[src/rtl/sync_req_arbiter.sv]
// Synchronizes NUM_REQ asynchronous request lines, holds their rising edges as pending
// requests and serves them round-robin on one shared resource with a done/timeout handshake.
module sync_req_arbiter #(
  parameter int unsigned NUM_REQ        = 4,
  parameter bit          SYNC_IDLE      = 1'b0,
  parameter int unsigned TIMEOUT_CYCLES = 255
) (
  input  logic                       clk,
  input  logic                       rst,
  input  logic [NUM_REQ-1:0]         async_req,
  input  logic                       res_done,
  input  logic                       clr_overrun,
  output logic                       res_start,
  output logic [$clog2(NUM_REQ)-1:0] res_sel,
  output logic [NUM_REQ-1:0]         grant,
  output logic                       active,
  output logic [NUM_REQ-1:0]         overrun,
  output logic                       timeout
);

  localparam int unsigned SEL_W = $clog2(NUM_REQ);
  localparam int unsigned CNT_W = $clog2(TIMEOUT_CYCLES + 1);
  localparam logic [NUM_REQ-1:0] IDLE_VEC = {NUM_REQ{SYNC_IDLE}};

  typedef enum logic [1:0] {
    ST_IDLE      = 2'd0,
    ST_START     = 2'd1,
    ST_WAIT_DONE = 2'd2
  } state_e;

  logic [NUM_REQ-1:0] meta_q, sync_q, prev_q;
  logic [NUM_REQ-1:0] edge_c;

  state_e             state_q, state_d;
  logic [NUM_REQ-1:0] pending_q, pending_d;
  logic [NUM_REQ-1:0] overrun_q, overrun_d;
  logic [NUM_REQ-1:0] grant_q, grant_d;
  logic [SEL_W-1:0]   sel_q, sel_d;
  logic [SEL_W-1:0]   last_q, last_d;
  logic [CNT_W-1:0]   cnt_q, cnt_d;
  logic               start_q, start_d;
  logic               active_q, active_d;
  logic               timeout_q, timeout_d;

  logic [NUM_REQ-1:0] pend_clr_c;
  logic               pick_found_c;
  logic [SEL_W-1:0]   pick_idx_c;
  logic [SEL_W-1:0]   cand_c;

  // Two-flop synchronizer plus edge-history flop per channel
  always_ff @(posedge clk or posedge rst) begin
    if (rst) begin
      meta_q <= IDLE_VEC;
      sync_q <= IDLE_VEC;
      prev_q <= IDLE_VEC;
    end else begin
      meta_q <= async_req;
      sync_q <= meta_q;
      prev_q <= sync_q;
    end
  end

  assign edge_c = sync_q & ~prev_q;

  // Round-robin search starting just after the last served channel
  always_comb begin
    pick_found_c = 1'b0;
    pick_idx_c   = '0;
    cand_c       = '0;
    for (int unsigned k = 1; k <= NUM_REQ; k++) begin
      cand_c = SEL_W'((32'(last_q) + k) % NUM_REQ);
      if (!pick_found_c && pending_q[cand_c]) begin
        pick_found_c = 1'b1;
        pick_idx_c   = cand_c;
      end
    end
  end

  always_comb begin
    state_d    = state_q;
    pend_clr_c = '0;
    grant_d    = grant_q;
    sel_d      = sel_q;
    last_d     = last_q;
    cnt_d      = cnt_q;
    start_d    = 1'b0;
    active_d   = active_q;
    timeout_d  = 1'b0;

    case (state_q)
      ST_IDLE: begin
        if (pick_found_c) begin
          state_d                = ST_START;
          sel_d                  = pick_idx_c;
          grant_d                = NUM_REQ'(1) << pick_idx_c;
          pend_clr_c[pick_idx_c] = 1'b1;
          start_d                = 1'b1;
          active_d               = 1'b1;
        end
      end
      ST_START: begin
        cnt_d   = '0;
        state_d = ST_WAIT_DONE;
      end
      ST_WAIT_DONE: begin
        cnt_d = cnt_q + CNT_W'(1);
        // res_done wins over an expiring counter in the same cycle
        if (res_done || (cnt_q == CNT_W'(TIMEOUT_CYCLES - 1))) begin
          state_d   = ST_IDLE;
          grant_d   = '0;
          active_d  = 1'b0;
          last_d    = sel_q;
          timeout_d = !res_done;
        end
      end
      default: begin
        state_d  = ST_IDLE;
        grant_d  = '0;
        active_d = 1'b0;
      end
    endcase

    // A new edge always wins over the grant-time clear / overrun clear
    pending_d = (pending_q & ~pend_clr_c) | edge_c;
    overrun_d = (clr_overrun ? '0 : overrun_q) | (edge_c & pending_q);
  end

  always_ff @(posedge clk or posedge rst) begin
    if (rst) begin
      state_q   <= ST_IDLE;
      pending_q <= '0;
      overrun_q <= '0;
      grant_q   <= '0;
      sel_q     <= '0;
      last_q    <= SEL_W'(NUM_REQ - 1);
      cnt_q     <= '0;
      start_q   <= 1'b0;
      active_q  <= 1'b0;
      timeout_q <= 1'b0;
    end else begin
      state_q   <= state_d;
      pending_q <= pending_d;
      overrun_q <= overrun_d;
      grant_q   <= grant_d;
      sel_q     <= sel_d;
      last_q    <= last_d;
      cnt_q     <= cnt_d;
      start_q   <= start_d;
      active_q  <= active_d;
      timeout_q <= timeout_d;
    end
  end

  assign res_start = start_q;
  assign res_sel   = sel_q;
  assign grant     = grant_q;
  assign active    = active_q;
  assign overrun   = overrun_q;
  assign timeout   = timeout_q;

endmodule

[config.mk]
export PLATFORM = ihp-sg13g2
export DESIGN_NAME = sync_req_arbiter
export DESIGN_NICKNAME = d
export VERILOG_FILES = /design/src/rtl/sync_req_arbiter.sv
export SDC_FILE = /design/constraint.sdc
export NUM_CORES = 1
export LEC_CHECK = 0
export BUFFER_PORTS_ARGS = -buffer_cell sg13g2_buf_2
export CORE_ASPECT_RATIO = 1.75
export CORE_MARGIN = 20
export CORE_UTILIZATION = 47
export CTS_BUF_LIST = sg13g2_buf_8
export DETAILED_ROUTE_END_ITERATION = 6
export PLACE_DENSITY = 0.78
export SETUP_SLACK_MARGIN = 0.2
export SLEW_MARGIN = 20
export SYNTH_ARGS = -nofsm -noshare
export SYNTH_HDL_FRONTEND = slang
export SYNTH_SLANG_ARGS = --single-unit
export TNS_END_PERCENT = 30
[constraint.sdc]
create_clock -name clk -period 3.2 [get_ports clk]
set_clock_uncertainty 0.15 [all_clocks]
set_input_delay 0.32 -clock clk [delete_from_list [all_inputs] [get_ports clk]]
set_output_delay 0.32 -clock clk [all_outputs]
set_load 0.005 [all_outputs]
==> results of run 1 <==
logic make-up (layout without fill, tap and decap cells):
family,count (synthesis),after routing,share of synthesized area
buf+inv,20,63,0.04983
flops,41,41,0.6269
simple gates,69,69,0.1891
mux,1,1,0.005663
xor+xnor,1,1,0.004530
compound gates,39,39,0.1239
layout by cell type, fill, tap and decap left out, types with 8 or more instances in the layout:
master / netlist / routed
a21o_1: 8 / 8
a22oi_1: 8 / 8
buf_1: 1 / 12
buf_2: 1 / 20
buf_8: 2 / 9
dfrbpq_1: 41 / 41
inv_1: 15 / 22
nand2_1: 22 / 22
nand3_1: 16 / 16
nor2b_1: 10 / 10
o21ai_1: 16 / 16
path summary, 6_finish.rpt:
path	startpoint	to	depth (start not counted)
setup reg to reg	cnt_q[0]	cnt_q[7]	6
max in group asynchronous	rst	cnt_q[1]	5
setup / recovery	cnt_q[0]	cnt_q[7]	6
min in group asynchronous	rst	prev_q[1]	2
hold / removal	meta_q[1]	sync_q[1]	0
hold reg to reg	meta_q[1]	sync_q[1]	0
report_power, final:
part | total [uW] | switching, uW | internal [uW]
sequential | 913 | 66.7 | 846
combinational | 304 | 176 | 128
clock | 342 | 129 | 213
sequential cells by signal, summed over array words and instances (netlist names):
signal	cells
cnt_q	8
grant	4
meta_q	4
overrun	4
pending_q	4
prev_q	4
sync_q	4
last_q	2
res_sel	2
state_q	2
active	1
res_start	1
timeout	1
stage by stage:
stage	total power [uW]	hold WS (ps)	utilization	cells
after floorplan	1121	33.58	-	171
after global placement	1213	34.64	0.5180	198
after detailed placement	1224	34.22	0.5180	198
after CTS	1570	41.81	0.5562	214
after global routing	1634	42.22	0.5562	214
final	1559	41.07	0.5562	214
layout make-up:
| type | count | share of cell area |
|---|---|---|
| flip-flops and latches | 41 | 0.5510 |
| inverters | 15 | 0.02240 |
| clock inverters | 7 | 0.01045 |
| multi-input cells | 110 | 0.2842 |
| repair buffers | 32 | 0.07367 |
| clock buffers | 9 | 0.05824 |
per-layer routing:
metal | track usage | up-vias | part of all wire
Metal3 | 0.06231 | 41 | 0.36
Metal4 | 0 | 0 | 0.035
Metal5 | 0 | - | 0
Metal1 | - | 700 | -
Metal2 | 0.1368 | 539 | 0.61
critical path, cell delays in order (launching register included):
cell	delay, ps
dfrbpq_1	220
buf_1	150
and4_1	240
and4_1	210
nand2b_2	50
o21ai_1	90
a21o_1	120
==> results.md, run 1 <==
- Run status: complete, no violations
- Worst-path maximum fanout: 6
- Syn Area/Cell: 18.74 um2
- GRT Overall Usage: 0.04693
- Kind of critical path: reg -> reg
- Syn nets: 179
- Vias per cell: 5.981
- Post-route minimum period: 1344 ps
- Synth Warn #: 1
- Drt first pass iters: 4
- Cts hold-fix bufs: 0
- Root buffer cell: buf_8
- Max Fclk: 744.1 MHz
- Routed length on Metal2: 2892 um
- Crit. End Element: flop
- Synth area leader: dfrbpq_1
- Max-cap violations: 0
- First-pass GRT wire length: 7704 um
- Tightest Pin Transition: 323.0 ps
- Area after DPL: 0.003395 mm2
- Final setup vio count: 0
- Pwr dens: 427.6 mW/mm2
- Routed wl Metal4: 165 um
- Drt drc: 0
- # diodes: 0
- Post-CTS setup buffer count: 0
- Layout area overhead: 13.76%
- Synth cell count leaders: 41 x dfrbpq_1, 22 x nand2_1, 16 x nand3_1, 16 x o21ai_1, 15 x inv_1
- Die H: 149.2 um
- Slew Limit Headroom: 0.8712
- Unrepaired setup endpoints after global routing: false
- WP data required: 3100 ps
- Vias in the first global route: 1288
- Reg clk slew, reported paths: 30 ps
- Die W: 102.4 um
- CTS resizes: 0
- Bufs on Longest Clock Path: 2
- H-Tree Depth: 3
- Final instance area: 0.003645 mm2
- Row cnt: 28
- Die area: 0.01528 mm2
- GRT overflow: 0
- Count leader, synth: dfrbpq_1
- Final Max Tran Viols: 0
- Metal3 WL: 1703 um
- Nets: 217
- Crit path launch type: flop
- Post-Syn Area: 0.003204 mm2
- Detailed-placement wirelength estimate: 3745 um
- Core area: 0.006554 mm2
- Wire length per cell: 22.25 um
- Area occupied by multi-input gates: 0.001036 mm2
- Ratio of cells with drive above 1 in the final layout: 0.1402
- Worst slack, placed: 1799 ps
- DR vias: 1280
- Routed Antenna Nets: 0
- Register area: 0.002009 mm2
- Share of the synthesized area in the top cell type: 0.6269
- Fin crit share: 0.4200
- Cells after Synth: 171
- Lkg Pwr: 0.1992 uW
- Hold Vio Cnt, Final: 0
- Worst setup margin: 1856 ps
- GPL Wtd Cong: 0.4789
- Clk sinks: 41
- Worst path arrival time: 1240 ps
- CTS tree: built
- Yosys reg bits: 41
- Initial antenna violation count: 0
- HP Class: reg -> reg
- Fillcell total: 371
- Boundary Pins: 21
- R2R Setup Slk: 1860 ps
- Max-fanout violation count: 0
- Worst-skew pair later-pin latency: 170 ps
- Total Wirelength: 4761 um
- Tap cells: 0
- Post-route setup TNS: 0 ps
- Seq/Total Area, Yosys: 0.6269
- Synth area leaders: dfrbpq_1 63%, nand2_1 5.0%, nand3_1 4.5%, o21ai_1 4.5%, a21o_1 3.2%
- IO buf count: 20
- Post-synth cell types: 24
- Starting density of the core: 0.4889
- First DRT Iteration DRCs: 90
- Post-synth top flop: dfrbpq_1
- Largest net degree at the start of global routing: 9
- Max VDD drop: 0.004792 V
- Num CTS Buffers: 9
No activity file was read; power rests on OpenSTA's default activity.
==> run 2, diff against run 1 <==
- clock period: 3.2 -> 1.26 ns (I/O delays scaled with it)
==> run 2 against run 1 <==
First-iteration DRC count is 58% higher. Routed wire length is 10% higher. Worst setup slack worse by 1700 ps. Largest cell class unchanged. Via count is 15% higher. Combinational power grew to 3.0 times the previous value. Final cell count is 14% higher. Clock power grew to 2.6 times the previous value. Critical endpoint is now pending_q[1]. Register-to-register slack worse by 1700 ps. Die area stayed put. Largest power group unchanged. Maximum frequency is 21% higher. Sequential power grew to 2.6 times the previous value. Count of clock-buffer cells in the layout stayed put.
==> results.md, run 2 (synthesized netlist as in run 1, its figures left out) <==
- Run status: complete, no violations (unchanged)
- Largest register FFs: 8 (unchanged)
- GR Util Metal4: 0.0009817 (was 0)
- Starting density of the core: 0.4889 (unchanged)
- IO buf count: 20 (unchanged)
- Routed Antenna Nets: 0 (unchanged)
- Die area: 0.01528 mm2 (unchanged)
- Final Max Tran Viols: 0 (unchanged)
- DR vias: 1467 (was 1280)
- Fillcell total: 348 (was 371)
- Max VDD drop: 0.007679 V (was 0.004792 V)
- Post-route setup TNS: 0 ps (unchanged)
- Area occupied by multi-input gates: 0.001063 mm2 (was 0.001036 mm2)
- Max-cap violations: 0 (unchanged)
- Drt first pass iters: 4 (unchanged)
- Row cnt: 28 (unchanged)
- First DRT Iteration DRCs: 142 (was 90)
- Most common cell after layout, fill and taps aside: buf_1 (was dfrbpq_1)
- Routed length on Metal2: 3241 um (was 2892 um)
- Final setup vio count: 0 (unchanged)
- Post-route minimum period: 1106 ps (was 1344 ps)
- Hold Vio Cnt, Final: 0 (unchanged)
- GRT overflow: 0 (unchanged)
- Worst path arrival time: 1010 ps (was 1240 ps)
- Lkg Pwr: 0.1853 uW (was 0.1992 uW)
- HP Class: in -> reg (was reg -> reg)
- Max-fanout violation count: 0 (unchanged)
- Critical R2R Launch: last_q[1] (was cnt_q[0])
- Routed wl Metal4: 220 um (was 165 um)
- Vias in the first global route: 1366 (was 1288)
- Wire length per cell: 21.54 um (was 22.25 um)
- Worst-skew pair later-pin latency: 170 ps (about the same)
- Root buffer cell: buf_8 (unchanged)
- R2R Path End: pending_q[1] (was cnt_q[7])
- Vias per cell: 6.012 (was 5.981)
- R2R Setup Slk: 150 ps (was 1860 ps)
- Nets: 247 (was 217)
- Metal3 Use GR: 0.06020 (was 0.06231)
- Metal3 WL: 1784 um (was 1703 um)
- H-Tree Depth: 3 (unchanged)
- Area after DPL: 0.003455 mm2 (was 0.003395 mm2)
- Tightest Pin Transition: 230.8 ps (was 323.0 ps)
- Num CTS Buffers: 9 (unchanged)
- Design Power: 4130 uW (was 1559 uW)
- Die H: 149.2 um (unchanged)
- CTS tree: built (unchanged)
- Largest net degree at the start of global routing: 9 (unchanged)
- GPL Wtd Cong: 0.4709 (was 0.4789)
- Die W: 102.4 um (unchanged)
- Core Util, Final: 0.6069 (was 0.5562)
- Final instance area: 0.003977 mm2 (was 0.003645 mm2)
- Unrepaired setup endpoints after global routing: true (was false)
- Layout area overhead: 24.12% (was 13.76%)
- Boundary Pins: 21 (unchanged)
- Worst-path maximum fanout: 4 (was 6)
- Crit. End Element: flop (unchanged)
- Largest Register: cnt_q (unchanged)
- Max Fclk: 903.9 MHz (was 744.1 MHz)
- Total Wirelength: 5256 um (was 4761 um)
- Critical path startpoint: last_q[1] (was cnt_q[0])
- Detailed-placement wirelength estimate: 3649 um (was 3745 um)
- Bufs on Longest Clock Path: 2 (unchanged)
- Worst Hold End: state_q[1] (was sync_q[1])
- WP data required: 1160 ps (was 3100 ps)
- Hold_sp: res_done (was meta_q[1])
- Tap cells: 0 (unchanged)
- Register area: 0.002027 mm2 (was 0.002009 mm2)
- Kind of critical path: reg -> reg (unchanged)
- GR Util Metal2: 0.1610 (was 0.1368)
- Hold Path Stages: 4 (was 0)
- # diodes: 0 (unchanged)
- Crit path launch type: flop (unchanged)
- Initial antenna violation count: 0 (unchanged)
- First-pass GRT wire length: 8524 um (was 7704 um)
- Core area: 0.006554 mm2 (unchanged)
- Fin crit share: 0.8780 (was 0.4200)
- GRT Overall Usage: 0.05160 (was 0.04693)
- Drt drc: 0 (unchanged)
- Commonest non-fill, non-tap cells in the layout: 33 x buf_1, 31 x dfrbpq_1, 22 x buf_2 (was 41 x dfrbpq_1, 22 x inv_1, 22 x nand2_1)
- Pwr dens: 1038 mW/mm2 (was 427.6 mW/mm2)
- Clk sinks: 41 (unchanged)
- Most Crowded Layer GR: Metal2 (unchanged)
- Ratio of cells with drive above 1 in the final layout: 0.2172 (was 0.1402)
- Slew Limit Headroom: 0.9080 (was 0.8712)
- FF-to-FF path depth: 5 (was 6)
- Reg clk slew, reported paths: 30 ps (about the same)
run 2: report_power, final:
group | internal (uW) | switching, uW | total, uW
Sequential | 2160 | 168 | 2330
Combinational | 416 | 500 | 916
Clock | 541 | 340 | 881
run 2: final cells by class:
cell class,instances,share of cell area
Clock buffer,9,0.05338
Clock inverter,7,0.009580
Inverter,15,0.02190
Multi-Input combinational cell,110,0.2673
Sequential cell,41,0.5096
Timing Repair Buffer,62,0.1382
run 2: worst max-delay path by stage:
stage	endpoint	slack, ps	depth (start not counted)
3_3_place_gp	last_q[0]	80	5
5_1_grt	pending_q[1]	90	5
3_5_place_dp	last_q[0]	1	4
6_report	pending_q[1]	150	5
2_1_floorplan	cnt_q[7]	120	7
4_1_cts	pending_q[1]	160	5
run 2: metrics by stage:
stage	hold slack, ps	cells	worst slack (ps)
after floorplan	8.230	171	115.1
after global placement	33.87	205	75.93
final	37.39	244	153.7
after detailed placement	35.32	205	1.053
after CTS	41.76	237	164.8
after global routing	46.36	244	92.52
run 2: layer usage:
metal	part of all wire	vias up
Metal1	-	763
Metal2	0.62	654
Metal3	0.34	46
Metal4	0.042	4
Metal5	0.0019	-
run 2: critical path, stage by stage (launching register included):
cell and delay (ps):
dfrbpq_2 200, mux2_1 160, a22oi_1 110, nand2_1 140
nand3_1 100, a21o_1 130
run 2: timing repair:
| item | 4_1_cts | 5_1_grt |
|---|---|---|
| resized for setup | 13 | 6 |
| gates cloned | 0 | 0 |
| hold endpoints to repair | 5 | 0 |
| setup buffers | 11 | 7 |
| pin swaps | 11 | 1 |
| hold buffers | 5 | 0 |
| setup endpoints to repair | 18 | 20 |
==> run 3, diff against run 2 <==
--- a/config.mk
+++ b/config.mk
@@ -13,5 +13,5 @@
 export DETAILED_ROUTE_END_ITERATION = 6
 export PLACE_DENSITY = 0.78
-export SETUP_SLACK_MARGIN = 0.2
+export SETUP_SLACK_MARGIN = 0.3
 export SLEW_MARGIN = 20
 export SYNTH_ARGS = -nofsm -noshare
--- a/constraint.sdc
+++ b/constraint.sdc
@@ -3,3 +3,3 @@
 set_input_delay 0.126 -clock clk [delete_from_list [all_inputs] [get_ports clk]]
 set_output_delay 0.126 -clock clk [all_outputs]
-set_load 0.005 [all_outputs]
+set_load 0.01 [all_outputs]
==> run 3 against run 2 <==
Combinational power grew 7.1%. Global-route usage is essentially flat. Worst setup slack lost 26 ps. Sequential power is essentially flat. Power grew 1.9%. First-iteration DRC count grew 2.1%. Count of clock-buffer cells in the layout is the same. Critical path type unchanged. Largest cell class unchanged.
==> results.md, run 3 (synthesized netlist as in run 1, its figures left out) <==
- Core area: 0.006554 mm2 (unchanged)
- GRT Overall Usage: 0.05139 (was 0.05160)
- Worst-path maximum fanout: 8 (was 4)
- Wire length per cell: 21.69 um (was 21.54 um)
- Worst path top cell family by delay: simple AND/OR/NAND/NOR gates (unchanged)
- Run status: complete, no violations (unchanged)
- Boundary Pins: 21 (unchanged)
- NetSw: 1051 uW (was 1008 uW)
- Largest Register: cnt_q (unchanged)
- Fin crit share: 0.8984 (was 0.8780)
- Critical path's slowest cell: and4_1 (was dfrbpq_2)
- Slew Limit Headroom: 0.9095 (was 0.9080)
- Max-cap violations: 0 (unchanged)
- Bufs on Longest Clock Path: 2 (unchanged)
- Largest register FFs: 8 (unchanged)
- Total Wirelength: 5313 um (was 5256 um)
- HP Class: in -> reg (unchanged)
- Largest net degree at the start of global routing: 9 (unchanged)
- Worst path max stage delay: 240 ps (was 200 ps)
- Fillcell total: 337 (was 348)
- Initial antenna violation count: 0 (unchanged)
- Routed Antenna Nets: 0 (unchanged)
- Flop pwr share: 0.558 (was 0.565)
- Die H: 149.2 um (unchanged)
- Root buffer cell: buf_8 (unchanged)
- Post-route minimum period: 1132 ps (was 1106 ps)
- First DRT Iteration DRCs: 145 (was 142)
- Switch share: 0.2497 (was 0.2441)
- Hold Vio Cnt, Final: 0 (unchanged)
- IO buf count: 20 (unchanged)
- Worst path arrival time: 1040 ps (was 1010 ps)
- Clk sinks: 41 (unchanged)
- Num CTS Buffers: 9 (unchanged)
- Max Fclk: 883.4 MHz (was 903.9 MHz)
- Pwr dens: 1045 mW/mm2 (was 1038 mW/mm2)
- Most common cell after layout, fill and taps aside: buf_1 (unchanged)
- Vias in the first global route: 1366 (unchanged)
- Worst path bufs/invs: 0 (unchanged)
- Hold Path Stages: 4 (unchanged)
- Unrepaired setup endpoints after global routing: true (unchanged)
- Final instance area: 0.004028 mm2 (was 0.003977 mm2)
- Worst-skew pair later-pin latency: 170 ps (about the same)
- Nets: 248 (was 247)
- Worst hold slack: 40.62 ps (was 37.39 ps)
- Ratio of cells with drive above 1 in the final layout: 0.2449 (was 0.2172)
- GRT overflow: 0 (unchanged)
- Tightest Pin Transition: 226.9 ps (was 230.8 ps)
- Detailed-placement wirelength estimate: 3649 um (unchanged)
- WP data required: 1160 ps (about the same)
- GPL Wtd Cong: 0.4709 (unchanged)
- Vias per cell: 5.878 (was 6.012)
- Drt drc: 0 (unchanged)
- Clock power share: 0.209 (was 0.213)
- Drt first pass iters: 4 (unchanged)
- Max VDD drop: 0.007365 V (was 0.007679 V)
- Commonest non-fill, non-tap cells in the layout: 33 x buf_1, 30 x dfrbpq_1, 22 x buf_2 (was 33 x buf_1, 31 x dfrbpq_1, 22 x buf_2)
- Cells along the critical path: nor2b_1 -> o21ai_1 -> and4_1 -> nand2_2 -> a21o_1 (was mux2_1 -> a22oi_1 -> nand2_1 -> nand3_1 -> a21o_1)
- Area after DPL: 0.003455 mm2 (unchanged)
- Tap cells: 0 (unchanged)
- Row cnt: 28 (unchanged)
- Internal Power: 3157 uW (was 3122 uW)
- First-pass GRT wire length: 8481 um (was 8524 um)
- Crit path launch type: flop (unchanged)
- Comb power frac: 0.233 (was 0.222)
- Design Power: 4208 uW (was 4130 uW)
- Layout area overhead: 25.71% (was 24.12%)
- Layout Cells excl Fill: 245 (was 244)
- Die W: 102.4 um (unchanged)
- # diodes: 0 (unchanged)
- Starting density of the core: 0.4889 (unchanged)
- Die area: 0.01528 mm2 (unchanged)
- H-Tree Depth: 3 (unchanged)
- Lkg Pwr: 0.1846 uW (was 0.1853 uW)
- DR vias: 1440 (was 1467)
- CTS tree: built (unchanged)
- Post-route setup TNS: 0 ps (unchanged)
- Final setup vio count: 0 (unchanged)
- Max-fanout violation count: 0 (unchanged)
- Crit. End Element: flop (unchanged)
- Placed insts: 205 (unchanged)
- Reg clk slew, reported paths: 30 ps (about the same)
- Kind of critical path: reg -> reg (unchanged)
- R2R Setup Slk: 130 ps (was 150 ps)
- Final Max Tran Viols: 0 (unchanged)
- FF-to-FF path depth: 5 (unchanged)
- CP Depth: 5 (unchanged)
run 3: final timing paths:
check                        startpoint           end
setup reg to reg           pending_q[1]  pending_q[2]
min in group asynchronous           rst      cnt_q[2]
hold / removal                 res_done    state_q[1]
setup / recovery           pending_q[1]  pending_q[2]
max in group asynchronous           rst     last_q[1]
hold reg to reg               meta_q[3]     sync_q[3]
run 3: cell type report:
| cell class | count | area, um2 | share of cell area |
|---|---|---|---|
| repair buffers | 63 | 573.4 | 0.1423 |
| flip-flops and latches | 41 | 2029 | 0.5036 |
| clock inverters | 7 | 38.10 | 0.009459 |
| clock buffers | 9 | 212.3 | 0.05270 |
| multi-input cells | 110 | 1089 | 0.2703 |
| inverters | 15 | 87.09 | 0.02162 |
run 3: power by group through the flow:
| stage | Clock, uW | Sequential [uW] | Combinational (uW) |
|---|---|---|---|
| 2_1_floorplan | 0 | 2300 | 565 |
| 3_3_place_gp | 0 | 2330 | 792 |
| 3_5_place_dp | 0 | 2340 | 810 |
| 4_1_cts | 898 | 2340 | 914 |
| 5_1_grt | 951 | 2390 | 1090 |
| 6_report | 880 | 2350 | 981 |
run 3: per-stage QoR:
stage                     utilization  setup slack [ps]
final                          0.6146             128.0
after global routing           0.6146             80.66
after CTS                      0.5988             164.8
after detailed placement       0.5271             1.053
after global placement         0.5271             75.93
after floorplan                     -             115.1
run 3: routing by layer:
layer   wire [um]  GRT usage
Metal5          0          0
Metal4        346  0.0006545
Metal3       1801    0.06044
Metal2       3165     0.1600
run 3: worst min-delay path, cell delays in order:
cell     delay [ps]
buf_2            70
nor2_2           50
nand2_1          40
o21ai_1          40
run 3: timing repair:
action | CTS | global route
hold endpoints to repair | 5 | 0
resized for setup | 14 | 14
endpoints found under the setup margin | 24 | 25
hold buffers | 5 | 0
gates cloned | 0 | 0
setup buffers | 12 | 7
pin swaps | 11 | 9
